===== src/rtl/uart_cmd_parser.sv =====
// rtl/uart_cmd_parser.sv - UART byte-stream framer producing register read/write requests
// Frames: SYNC, CMD, REG, DATA, CHK (CHK = CMD ^ REG ^ DATA); errors reported as 1-cycle pulses.
module uart_cmd_parser #(
   parameter logic [7:0]  SYNC_BYTE      = 8'hA5,
   parameter int unsigned TIMEOUT_CYCLES = 100000
) (
   input  logic       clk_in,
   input  logic       rst,
   input  logic [7:0] rx_data,
   input  logic       rx_valid,
   input  logic       cmd_ready,
   output logic       cmd_valid,
   output logic       cmd_rw,
   output logic [7:0] cmd_reg,
   output logic [7:0] cmd_wdata,
   output logic       busy,
   output logic       err_checksum,
   output logic       err_format,
   output logic       err_timeout,
   output logic       err_overrun
);
   localparam int CW = $clog2(TIMEOUT_CYCLES + 1);
   // Counter holds completed silent cycles; the last one expires the frame.
   localparam logic [CW-1:0] CNT_LAST = CW'(TIMEOUT_CYCLES - 1);

   typedef enum logic [2:0] {S_IDLE, S_CMD, S_REG, S_DATA, S_CHK, S_ISSUE} state_t;

   state_t        state_q, state_d;
   logic [CW-1:0] cnt_q, cnt_d;
   logic [7:0]    acc_q, acc_d;
   logic          rw_q, rw_d;
   logic [7:0]    reg_q, reg_d;
   logic [7:0]    wdata_q, wdata_d;
   logic          valid_q, busy_q;
   logic          ecs_q, ecs_d, efmt_q, efmt_d, eto_q, eto_d, eovr_q, eovr_d;
   logic          in_frame;

   assign in_frame = (state_q == S_CMD) || (state_q == S_REG) ||
                     (state_q == S_DATA) || (state_q == S_CHK);

   always_comb begin
      state_d = state_q;
      cnt_d   = cnt_q;
      acc_d   = acc_q;
      rw_d    = rw_q;
      reg_d   = reg_q;
      wdata_d = wdata_q;
      ecs_d   = 1'b0;
      efmt_d  = 1'b0;
      eto_d   = 1'b0;
      eovr_d  = 1'b0;

      if (in_frame) begin
         if (rx_valid) begin
            cnt_d = '0;
         end else if (cnt_q == CNT_LAST) begin
            cnt_d   = '0;
            eto_d   = 1'b1;
            state_d = S_IDLE;
         end else begin
            cnt_d = cnt_q + CW'(1);
         end
      end

      case (state_q)
         S_IDLE: begin
            if (rx_valid && rx_data == SYNC_BYTE) begin
               state_d = S_CMD;
               cnt_d   = '0;
               acc_d   = 8'h00;
            end
         end
         S_CMD: begin
            if (rx_valid) begin
               if (rx_data[7:1] == 7'd0) begin
                  rw_d    = rx_data[0];
                  acc_d   = acc_q ^ rx_data;
                  state_d = S_REG;
               end else begin
                  efmt_d  = 1'b1;
                  state_d = S_IDLE;
               end
            end
         end
         S_REG: begin
            if (rx_valid) begin
               reg_d   = rx_data;
               acc_d   = acc_q ^ rx_data;
               state_d = S_DATA;
            end
         end
         S_DATA: begin
            if (rx_valid) begin
               wdata_d = rx_data;
               acc_d   = acc_q ^ rx_data;
               state_d = S_CHK;
            end
         end
         S_CHK: begin
            if (rx_valid) begin
               if (rx_data == acc_q) begin
                  state_d = S_ISSUE;
               end else begin
                  ecs_d   = 1'b1;
                  state_d = S_IDLE;
               end
            end
         end
         S_ISSUE: begin
            // Request fields are frozen here; incoming bytes are dropped.
            if (rx_valid) eovr_d = 1'b1;
            if (cmd_ready) state_d = S_IDLE;
         end
         default: state_d = S_IDLE;
      endcase
   end

   always_ff @(posedge clk_in or posedge rst) begin
      if (rst) begin
         state_q <= S_IDLE;
         cnt_q   <= '0;
         acc_q   <= 8'h00;
         rw_q    <= 1'b0;
         reg_q   <= 8'h00;
         wdata_q <= 8'h00;
         valid_q <= 1'b0;
         busy_q  <= 1'b0;
         ecs_q   <= 1'b0;
         efmt_q  <= 1'b0;
         eto_q   <= 1'b0;
         eovr_q  <= 1'b0;
      end else begin
         state_q <= state_d;
         cnt_q   <= cnt_d;
         acc_q   <= acc_d;
         rw_q    <= rw_d;
         reg_q   <= reg_d;
         wdata_q <= wdata_d;
         valid_q <= (state_d == S_ISSUE);
         busy_q  <= (state_d != S_IDLE);
         ecs_q   <= ecs_d;
         efmt_q  <= efmt_d;
         eto_q   <= eto_d;
         eovr_q  <= eovr_d;
      end
   end

   assign cmd_valid    = valid_q;
   assign cmd_rw       = rw_q;
   assign cmd_reg      = reg_q;
   assign cmd_wdata    = wdata_q;
   assign busy         = busy_q;
   assign err_checksum = ecs_q;
   assign err_format   = efmt_q;
   assign err_timeout  = eto_q;
   assign err_overrun  = eovr_q;
endmodule


===== config.mk =====
export PLATFORM = asap7
export DESIGN_NAME = uart_cmd_parser
export DESIGN_NICKNAME = d
export VERILOG_FILES = /design/src/rtl/uart_cmd_parser.sv
export SDC_FILE = /design/constraint.sdc
export NUM_CORES = 1
export LEC_CHECK = 0
export ABC_AREA = 1
export BUFFER_PORTS_ARGS = -buffer_cell BUFx2_ASAP7_75t_R
export CAP_MARGIN = 0
export CORE_ASPECT_RATIO = 1.75
export CORE_MARGIN = 0.5
export CORE_UTILIZATION = 64
export CORNER = TC
export DETAILED_ROUTE_END_ITERATION = 10
export HOLD_SLACK_MARGIN = 5.0
export PLACE_DENSITY = 0.87
export SETUP_SLACK_MARGIN = 2.0
export SLEW_MARGIN = 20
export SYNTH_ARGS = -nofsm -noshare
export SYNTH_HDL_FRONTEND = slang
export SYNTH_SLANG_ARGS = --single-unit

===== constraint.sdc =====
# times in ps, capacitances in fF
create_clock -name clk_in -period 810 [get_ports clk_in]
set_clock_uncertainty 15 [all_clocks]
set_input_delay 162 -clock clk_in [delete_from_list [all_inputs] [get_ports clk_in]]
set_output_delay 162 -clock clk_in [all_outputs]
set_load 0.5 [all_outputs]

==> results.cfg, run 1 <==
[hold_path]
min_path_type = reg2reg
min_from = acc_q[1]

[setup_path]
crit_path_end_kind = register
crit_start = state_q[2]
crit_fanout = 18
reg2reg_from = state_q[2]
worstPathArrival_ps = 390
path_class = reg2reg
start_kind = register
cp.required_ps = 838

[routing]
drcViolationCount = 0
m3_length_um = 437
postRouteAntennaNets = 0
dr_wl_m4_um = 32
wl_m2_um = 214
vias_per_cell = 5.909
wl_per_cell_um = 1.503
vias = 2807
drt-pass1-iter-count = 2
drt_iter0_markers = 38
drt_wl_total_um = 714

[logic_synthesis]
ys.flop_type = DFFASRHQNx1
async_flop_share_pct = 100.0
synth-xor-area-share_pct = 4.445
yosysWarnings = 1
synth_compound_area_share_pct = 15.07
synth_seq_cells = 51
yosys.area_share.simple_pct = 28.34
synthCells = 312
synth_common_cells = INVx1 (53), DFFASRHQNx1 (51), NOR2x1 (44)
synthTopCellsByArea = DFFASRHQNx1 (44%), NOR2x1 (8.8%), AO21x1 (7.4%)
synth_comb_area_leader = simple AND/OR/NAND/NOR gates
synth_fa_ha_area_share_pct = 0
synth.distinct_cells = 29
synth_top_area_cell = DFFASRHQNx1
yosysMostFrequentCell = INVx1
avgSynthCellArea_um2 = 0.1398
synth.top_cell.area_share_pct = 44.32
syn_area_um2 = 43.62
synth_seq_area_share_pct = 44.32

[cts]
insertion_delay_ps = 59
cts_setup_buffers = 0
clock-sinks = 51
htreeDepth = 2
root_buffer = BUFx4
cts_tree = done
post_cts_resized = 0
cts_hold_buf = 0
clk_path_buf_depth = 2
numCtsBuffers = 5
cts.clk_slew.worst_paths_ps = 27

[sta]
hold_slack_ps = 55.42
min_period_over_period_pct = 44.77
fmax_ghz = 2.758
worst_pin_slew_ps = 214.7
slew_headroom_pct = 32.90
rsz0062_at_grt = false
finalMaxSlewViolations = 0
min_period_ps = 362.6
hold_violations = 0
setup_tns_ps = 0
setup_viol = 0

[layout]
top_register = cnt_q
multi_input_area_um2 = 20.88
register_area_um2 = 19.33
post_layout_nonfiller_instances = 475
nFillCells = 342
nNetsFinal = 407
largest_reg_flops = 17
diodes = 0
syn2layout_area_growth_pct = 16.28
drive_above_1_share_pct = 21.52

[placement]
io_buffer_count = 34
gp_congestion = 0.5344
dp.final_hpwl_um = 556.9
dp.cells = 468

[floorplanning]
io_pins = 35
dieWidth_um = 7.240
row_count = 40
coreArea_um2 = 66.48
die_area_um2 = 86.30
start_util_pct = 65.61
die_h_um = 11.92

[job]
maxCapViolations = 0

[global_route]
gr-total-overflow = 0
grt_pass1_vias = 2786
grt_max_degree = 52
grt_pass1_wl_mm = 1.193
grtUsageTotal_pct = 11.34

[run_status]
status = complete, no violations

[power]
p_per_area_nw_per_um2 = 4153
p_leak_nw = 36.33
ir_worst_vdd_v = 0.001391
-- power by group --
part | switching [mW] | internal, mW
Combinational | 0.0416 | 0.0357
Sequential | 0.0120 | 0.0786
Clock | 0.0223 | 0.0205
-- placed cells by master (no fill, tap or decap), types with 2 or more instances in the layout --
master	n
INVx1	52
DFFASRHQNx1	51
TIEHIx1	51
NOR2x1	44
AO21x1	37
BUFx2	34
NAND2x1	25
OAI21x1	15
AOI21x1	10
XOR2x2	10
AND2x2	7
AND3x1	6
NAND3x1	6
AND3x4	6
NAND2x2	5
AND4x1	5
BUFx4	5
OR3x1	4
NOR2x2	4
NOR3x1	3
OA21x2	3
INVx2	2
AND3x2	2
-- worst max-delay path, cell delays in order, from the launching register on --
cell,delay [ps]
DFFASRHQNx1,124
AND4x1,117
AOI21x1,34
OAI21x1,15
NOR2x1,21
NAND3x1,15
-- layout make-up --
| type | instances | share of cell area (%) |
|---|---|---|
| inverters | 56 | 5.088 |
| flip-flops and latches | 51 | 38.11 |
| clock buffers | 7 | 1.753 |
| multi-input cells | 196 | 41.16 |
| repair buffers | 34 | 4.886 |
| well taps | 80 | 4.599 |
| tie cells | 51 | 4.398 |
-- routing by layer --
| metal | vias up | GRT usage (%) | share of wire [%] |
|---|---|---|---|
| M7 | - | 0 | 0 |
| M5 | 0 | 4.699 | 4.2 |
| M6 | 0 | 0 | 0 |
| M3 | 117 | 27.26 | 61 |
| M2 | 1566 | 20.72 | 30 |
| M1 | 1087 | - | - |
| M4 | 37 | 2.009 | 4.5 |
-- metrics by stage --
stage               instance area (µm²)  total power, mW  setup slack, ps  utilization (%)
floorplan                         45.81           0.1582            438.8                -
global placement                  49.83           0.1681            388.8            74.96
detailed placement                49.83           0.1694            383.8            74.96
CTS                               50.72           0.2112            451.6            76.29
global route                      50.72           0.2172            436.9            76.29
finish                            50.72           0.2107            447.4            76.29
-- kinds of logic after synthesis --
group / Yosys count
AND/OR/NAND/NOR: 118
XOR/XNOR: 12
flip-flops: 51
other: 1
AO/OA/AOI/OAI: 66
buffers and inverters: 64
-- final timing paths --
check | to | slack (ps) | cells past startpoint
setup / recovery | busy | 447 | 5
hold / removal | acc_q[1] | 55 | 2
setup reg to reg | busy | 447 | 5
hold reg to reg | acc_q[1] | 55 | 2
max in group asynchronous | state_q[1] | 602 | 2
min in group asynchronous | cmd_wdata[6] | 137 | 2
No activity file was read; power rests on OpenSTA's default activity.
==> inputs of run 2 (changes only) <==
--- a/config.mk
+++ b/config.mk
@@ -5,16 +5,16 @@
 export SDC_FILE = /design/constraint.sdc
 export NUM_CORES = 1
 export LEC_CHECK = 0
-export ABC_AREA = 1
+export ABC_AREA = 0
 export BUFFER_PORTS_ARGS = -buffer_cell BUFx2_ASAP7_75t_R
 export CAP_MARGIN = 0
 export CORE_ASPECT_RATIO = 1.75
 export CORE_MARGIN = 0.5
-export CORE_UTILIZATION = 64
+export CORE_UTILIZATION = 59
 export CORNER = TC
 export DETAILED_ROUTE_END_ITERATION = 10
 export HOLD_SLACK_MARGIN = 5.0
-export PLACE_DENSITY = 0.87
+export PLACE_DENSITY = 0.82
 export SETUP_SLACK_MARGIN = 2.0
 export SLEW_MARGIN = 20
 export SYNTH_ARGS = -nofsm -noshare
==> constraint.sdc (replaced) <==
# times in ps, capacitances in fF
create_clock -name clk_in -period 365 [get_ports clk_in]
set_clock_uncertainty 15 [all_clocks]
set_input_delay 73 -clock clk_in [delete_from_list [all_inputs] [get_ports clk_in]]
set_output_delay 73 -clock clk_in [all_outputs]
set_load 0.5 [all_outputs]
==> results.cfg, run 2 <==
[run_status]
status = complete, no violations

[global_route]
gr-usage-m2_pct = 20.14
gr-total-overflow = 0
grt_max_degree = 52
grt_pass1_vias = 2639
grt_util_m4_pct = 2.120
grt.m3_usage_pct = 26.92
grtUsageTotal_pct = 10.91
grt_pass1_wl_mm = 1.151
top_usage_layer = M3

[logic_synthesis]
yosysWarnings = 1
synth_seq_cells = 51
yosysMostFrequentCell = DFFASRHQNx1
syn_area_um2 = 39.41
synthCells = 263
synth_top_area_cell = DFFASRHQNx1
avgSynthCellArea_um2 = 0.1498
synth_common_cells = DFFASRHQNx1 (51), INVx1 (34), NAND2x1 (31)
ys.flop_type = DFFASRHQNx1
synth.top_cell.area_share_pct = 49.06
synth.distinct_cells = 32
async_flop_share_pct = 100.0
synth_seq_area_share_pct = 49.06
synthTopCellsByArea = DFFASRHQNx1 (49%), NAND2x1 (6.9%), OA21x2 (6.5%)

[placement]
pre_cts_ws_ps = 25.24
dp.final_hpwl_um = 524.4
dpl-instance-area_um2 = 46.45
io_buffer_count = 34
gp_congestion = 0.5167

[hold_path]
hold_end = cmd_reg[6]
min_path_type = in2reg
hold_depth = 2
min_from = rx_data[6]

[floorplanning]
start_util_pct = 61.33
die_h_um = 11.81
die_area_um2 = 84.79
io_pins = 35
dieWidth_um = 7.178
coreArea_um2 = 64.25
row_count = 39

[sta]
rsz0062_at_grt = false
min_period_over_period_pct = 93.78
setup_viol = 0
slew_headroom_pct = 26.80
final.setup.worst_slack_ps = 22.70
hold_violations = 0
setup_tns_ps = 0
min_period_ps = 342.3
finalMaxSlewViolations = 0
hold_slack_ps = 23.14
fmax_ghz = 2.921
worst_pin_slew_ps = 234.2

[layout]
final_design_area_no_fill_um2 = 47.20
largest_reg_flops = 17
diodes = 0
top_register = cnt_q
nNetsFinal = 368
syn2layout_area_growth_pct = 19.76
drive_above_1_share_pct = 32.02
layout_common_cells = DFFASRHQNx1 (51), TIEHIx1 (51), BUFx2 (39)

[setup_path]
worstPathArrival_ps = 380
path_class = reg2reg
slowest_delay_ps = 83
cp_num_buf_inv = 0
crit_fanout = 7
crit_chain = OR2x6, OR5x1, OR5x1, AND3x1, OR3x2, OR4x1
r2r_end = busy
cp.required_ps = 403
r2r_cells = 6
cpMaxStageDelayCell = DFFASRHQNx1
cp_common_cell = OR5x1
crit_path_end_kind = register
r2r_setup_slack_ps = 23
reg2reg_from = cnt_q[9]
crit_family = simple AND/OR/NAND/NOR gates
start_kind = register

[routing]
postRouteAntennaNets = 0
drt_wl_total_um = 680
drt-pass1-iter-count = 4
vias = 2648
vias_per_cell = 6.101
drcViolationCount = 0
drt_iter0_markers = 57
wl_per_cell_um = 1.567

[cts]
htreeDepth = 2
clk_path_buf_depth = 2
cts_hold_buf = 0
clock-sinks = 51
numCtsBuffers = 5
insertion_delay_ps = 57
root_buffer = BUFx2
post_cts_resized = 0
cts_setup_buffers = 0
cts.clk_slew.worst_paths_ps = 41
cts_tree = done

[power]
p_leak_nw = 37.79
ir_worst_vdd_v = 0.001887
p_per_area_nw_per_um2 = 5278
total_power_uw = 249.1

[job]
maxCapViolations = 0
run 2: cell types whose count changed in the layout (fill, tap and decap cells not counted), moves of 6 or more:
cell,previous run,this run
OR2x2,0,14
AND3x4,6,0
OA21x2,3,25
NOR2x1,44,2
AOI21x1,10,1
OR3x1,4,14
INVx1,52,33
OAI21x1,15,8
BUFx3,0,12
AND3x1,6,16
AO21x1,37,2
NAND2x1,25,31
OAI22x1,0,8
OR4x1,0,9
run 2: cell type report:
| cell class | count | area [µm²] |
|---|---|---|
| Fill cell | 361 | 17.06 |
| Sequential cell | 51 | 19.33 |
| Tie cell | 51 | 2.231 |
| Inverter | 34 | 1.502 |
| Multi-Input combinational cell | 167 | 17.58 |
| Clock buffer | 7 | 0.7436 |
| Tap cell | 78 | 2.274 |
| Timing Repair Buffer | 46 | 3.528 |
run 2: worst max path at each step:
stage | start | end | slack (ps) | depth (start not counted)
2_1_floorplan | state_q[0] | cnt_q[13] | 34 | 8
3_3_place_gp | rx_data[6] | acc_q[7] | 28 | 6
3_5_place_dp | rx_data[6] | acc_q[7] | 25 | 6
4_1_cts | cnt_q[9] | busy | 25 | 6
5_1_grt | cnt_q[9] | busy | 16 | 6
6_report | cnt_q[9] | busy | 23 | 6
run 2: cell families (layout without fill, tap and decap cells):
family / count (synthesis) / count (layout) / synth area share, %
and+or+nand+nor: 106 / 106 / 25.12
DFF: 51 / 51 / 49.06
AOI/OAI and AO/OA: 49 / 49 / 14.54
buffers and inverters: 44 / 87 / 6.215
xor gates and xnor gates: 12 / 12 / 4.957
other: 1 / 51 / 0.1110
run 2: worst register-to-register path, stage by stage (launching register included):
cell,delay [ps]
DFFASRHQNx1,83
OR2x6,40
OR5x1,53
OR5x1,54
AND3x1,20
OR3x2,35
OR4x1,38
run 2: stage by stage:
step / cells / utilization (%)
global placement: 427 / 72.29
CTS: 434 / 73.45
detailed placement: 427 / 72.29
global route: 434 / 73.45
finish: 434 / 73.45
floorplan: 313 / -
run 2: layer usage:
| layer | wire, µm | up-vias |
|---|---|---|
| M7 | 0 | - |
| M6 | 0 | 0 |
| M5 | 20 | 0 |
| M4 | 40 | 23 |
| M3 | 417 | 120 |
| M2 | 201 | 1491 |
| M1 | - | 1014 |
run 2: report_power, final:
part           switching [mW]  leakage, nW  total [mW]  internal, mW
registers             0.00897         8.30       0.129         0.120
clock network          0.0483        0.887      0.0829        0.0347
logic                  0.0200         28.6      0.0372        0.0172
total                  0.0772         37.8       0.249         0.172
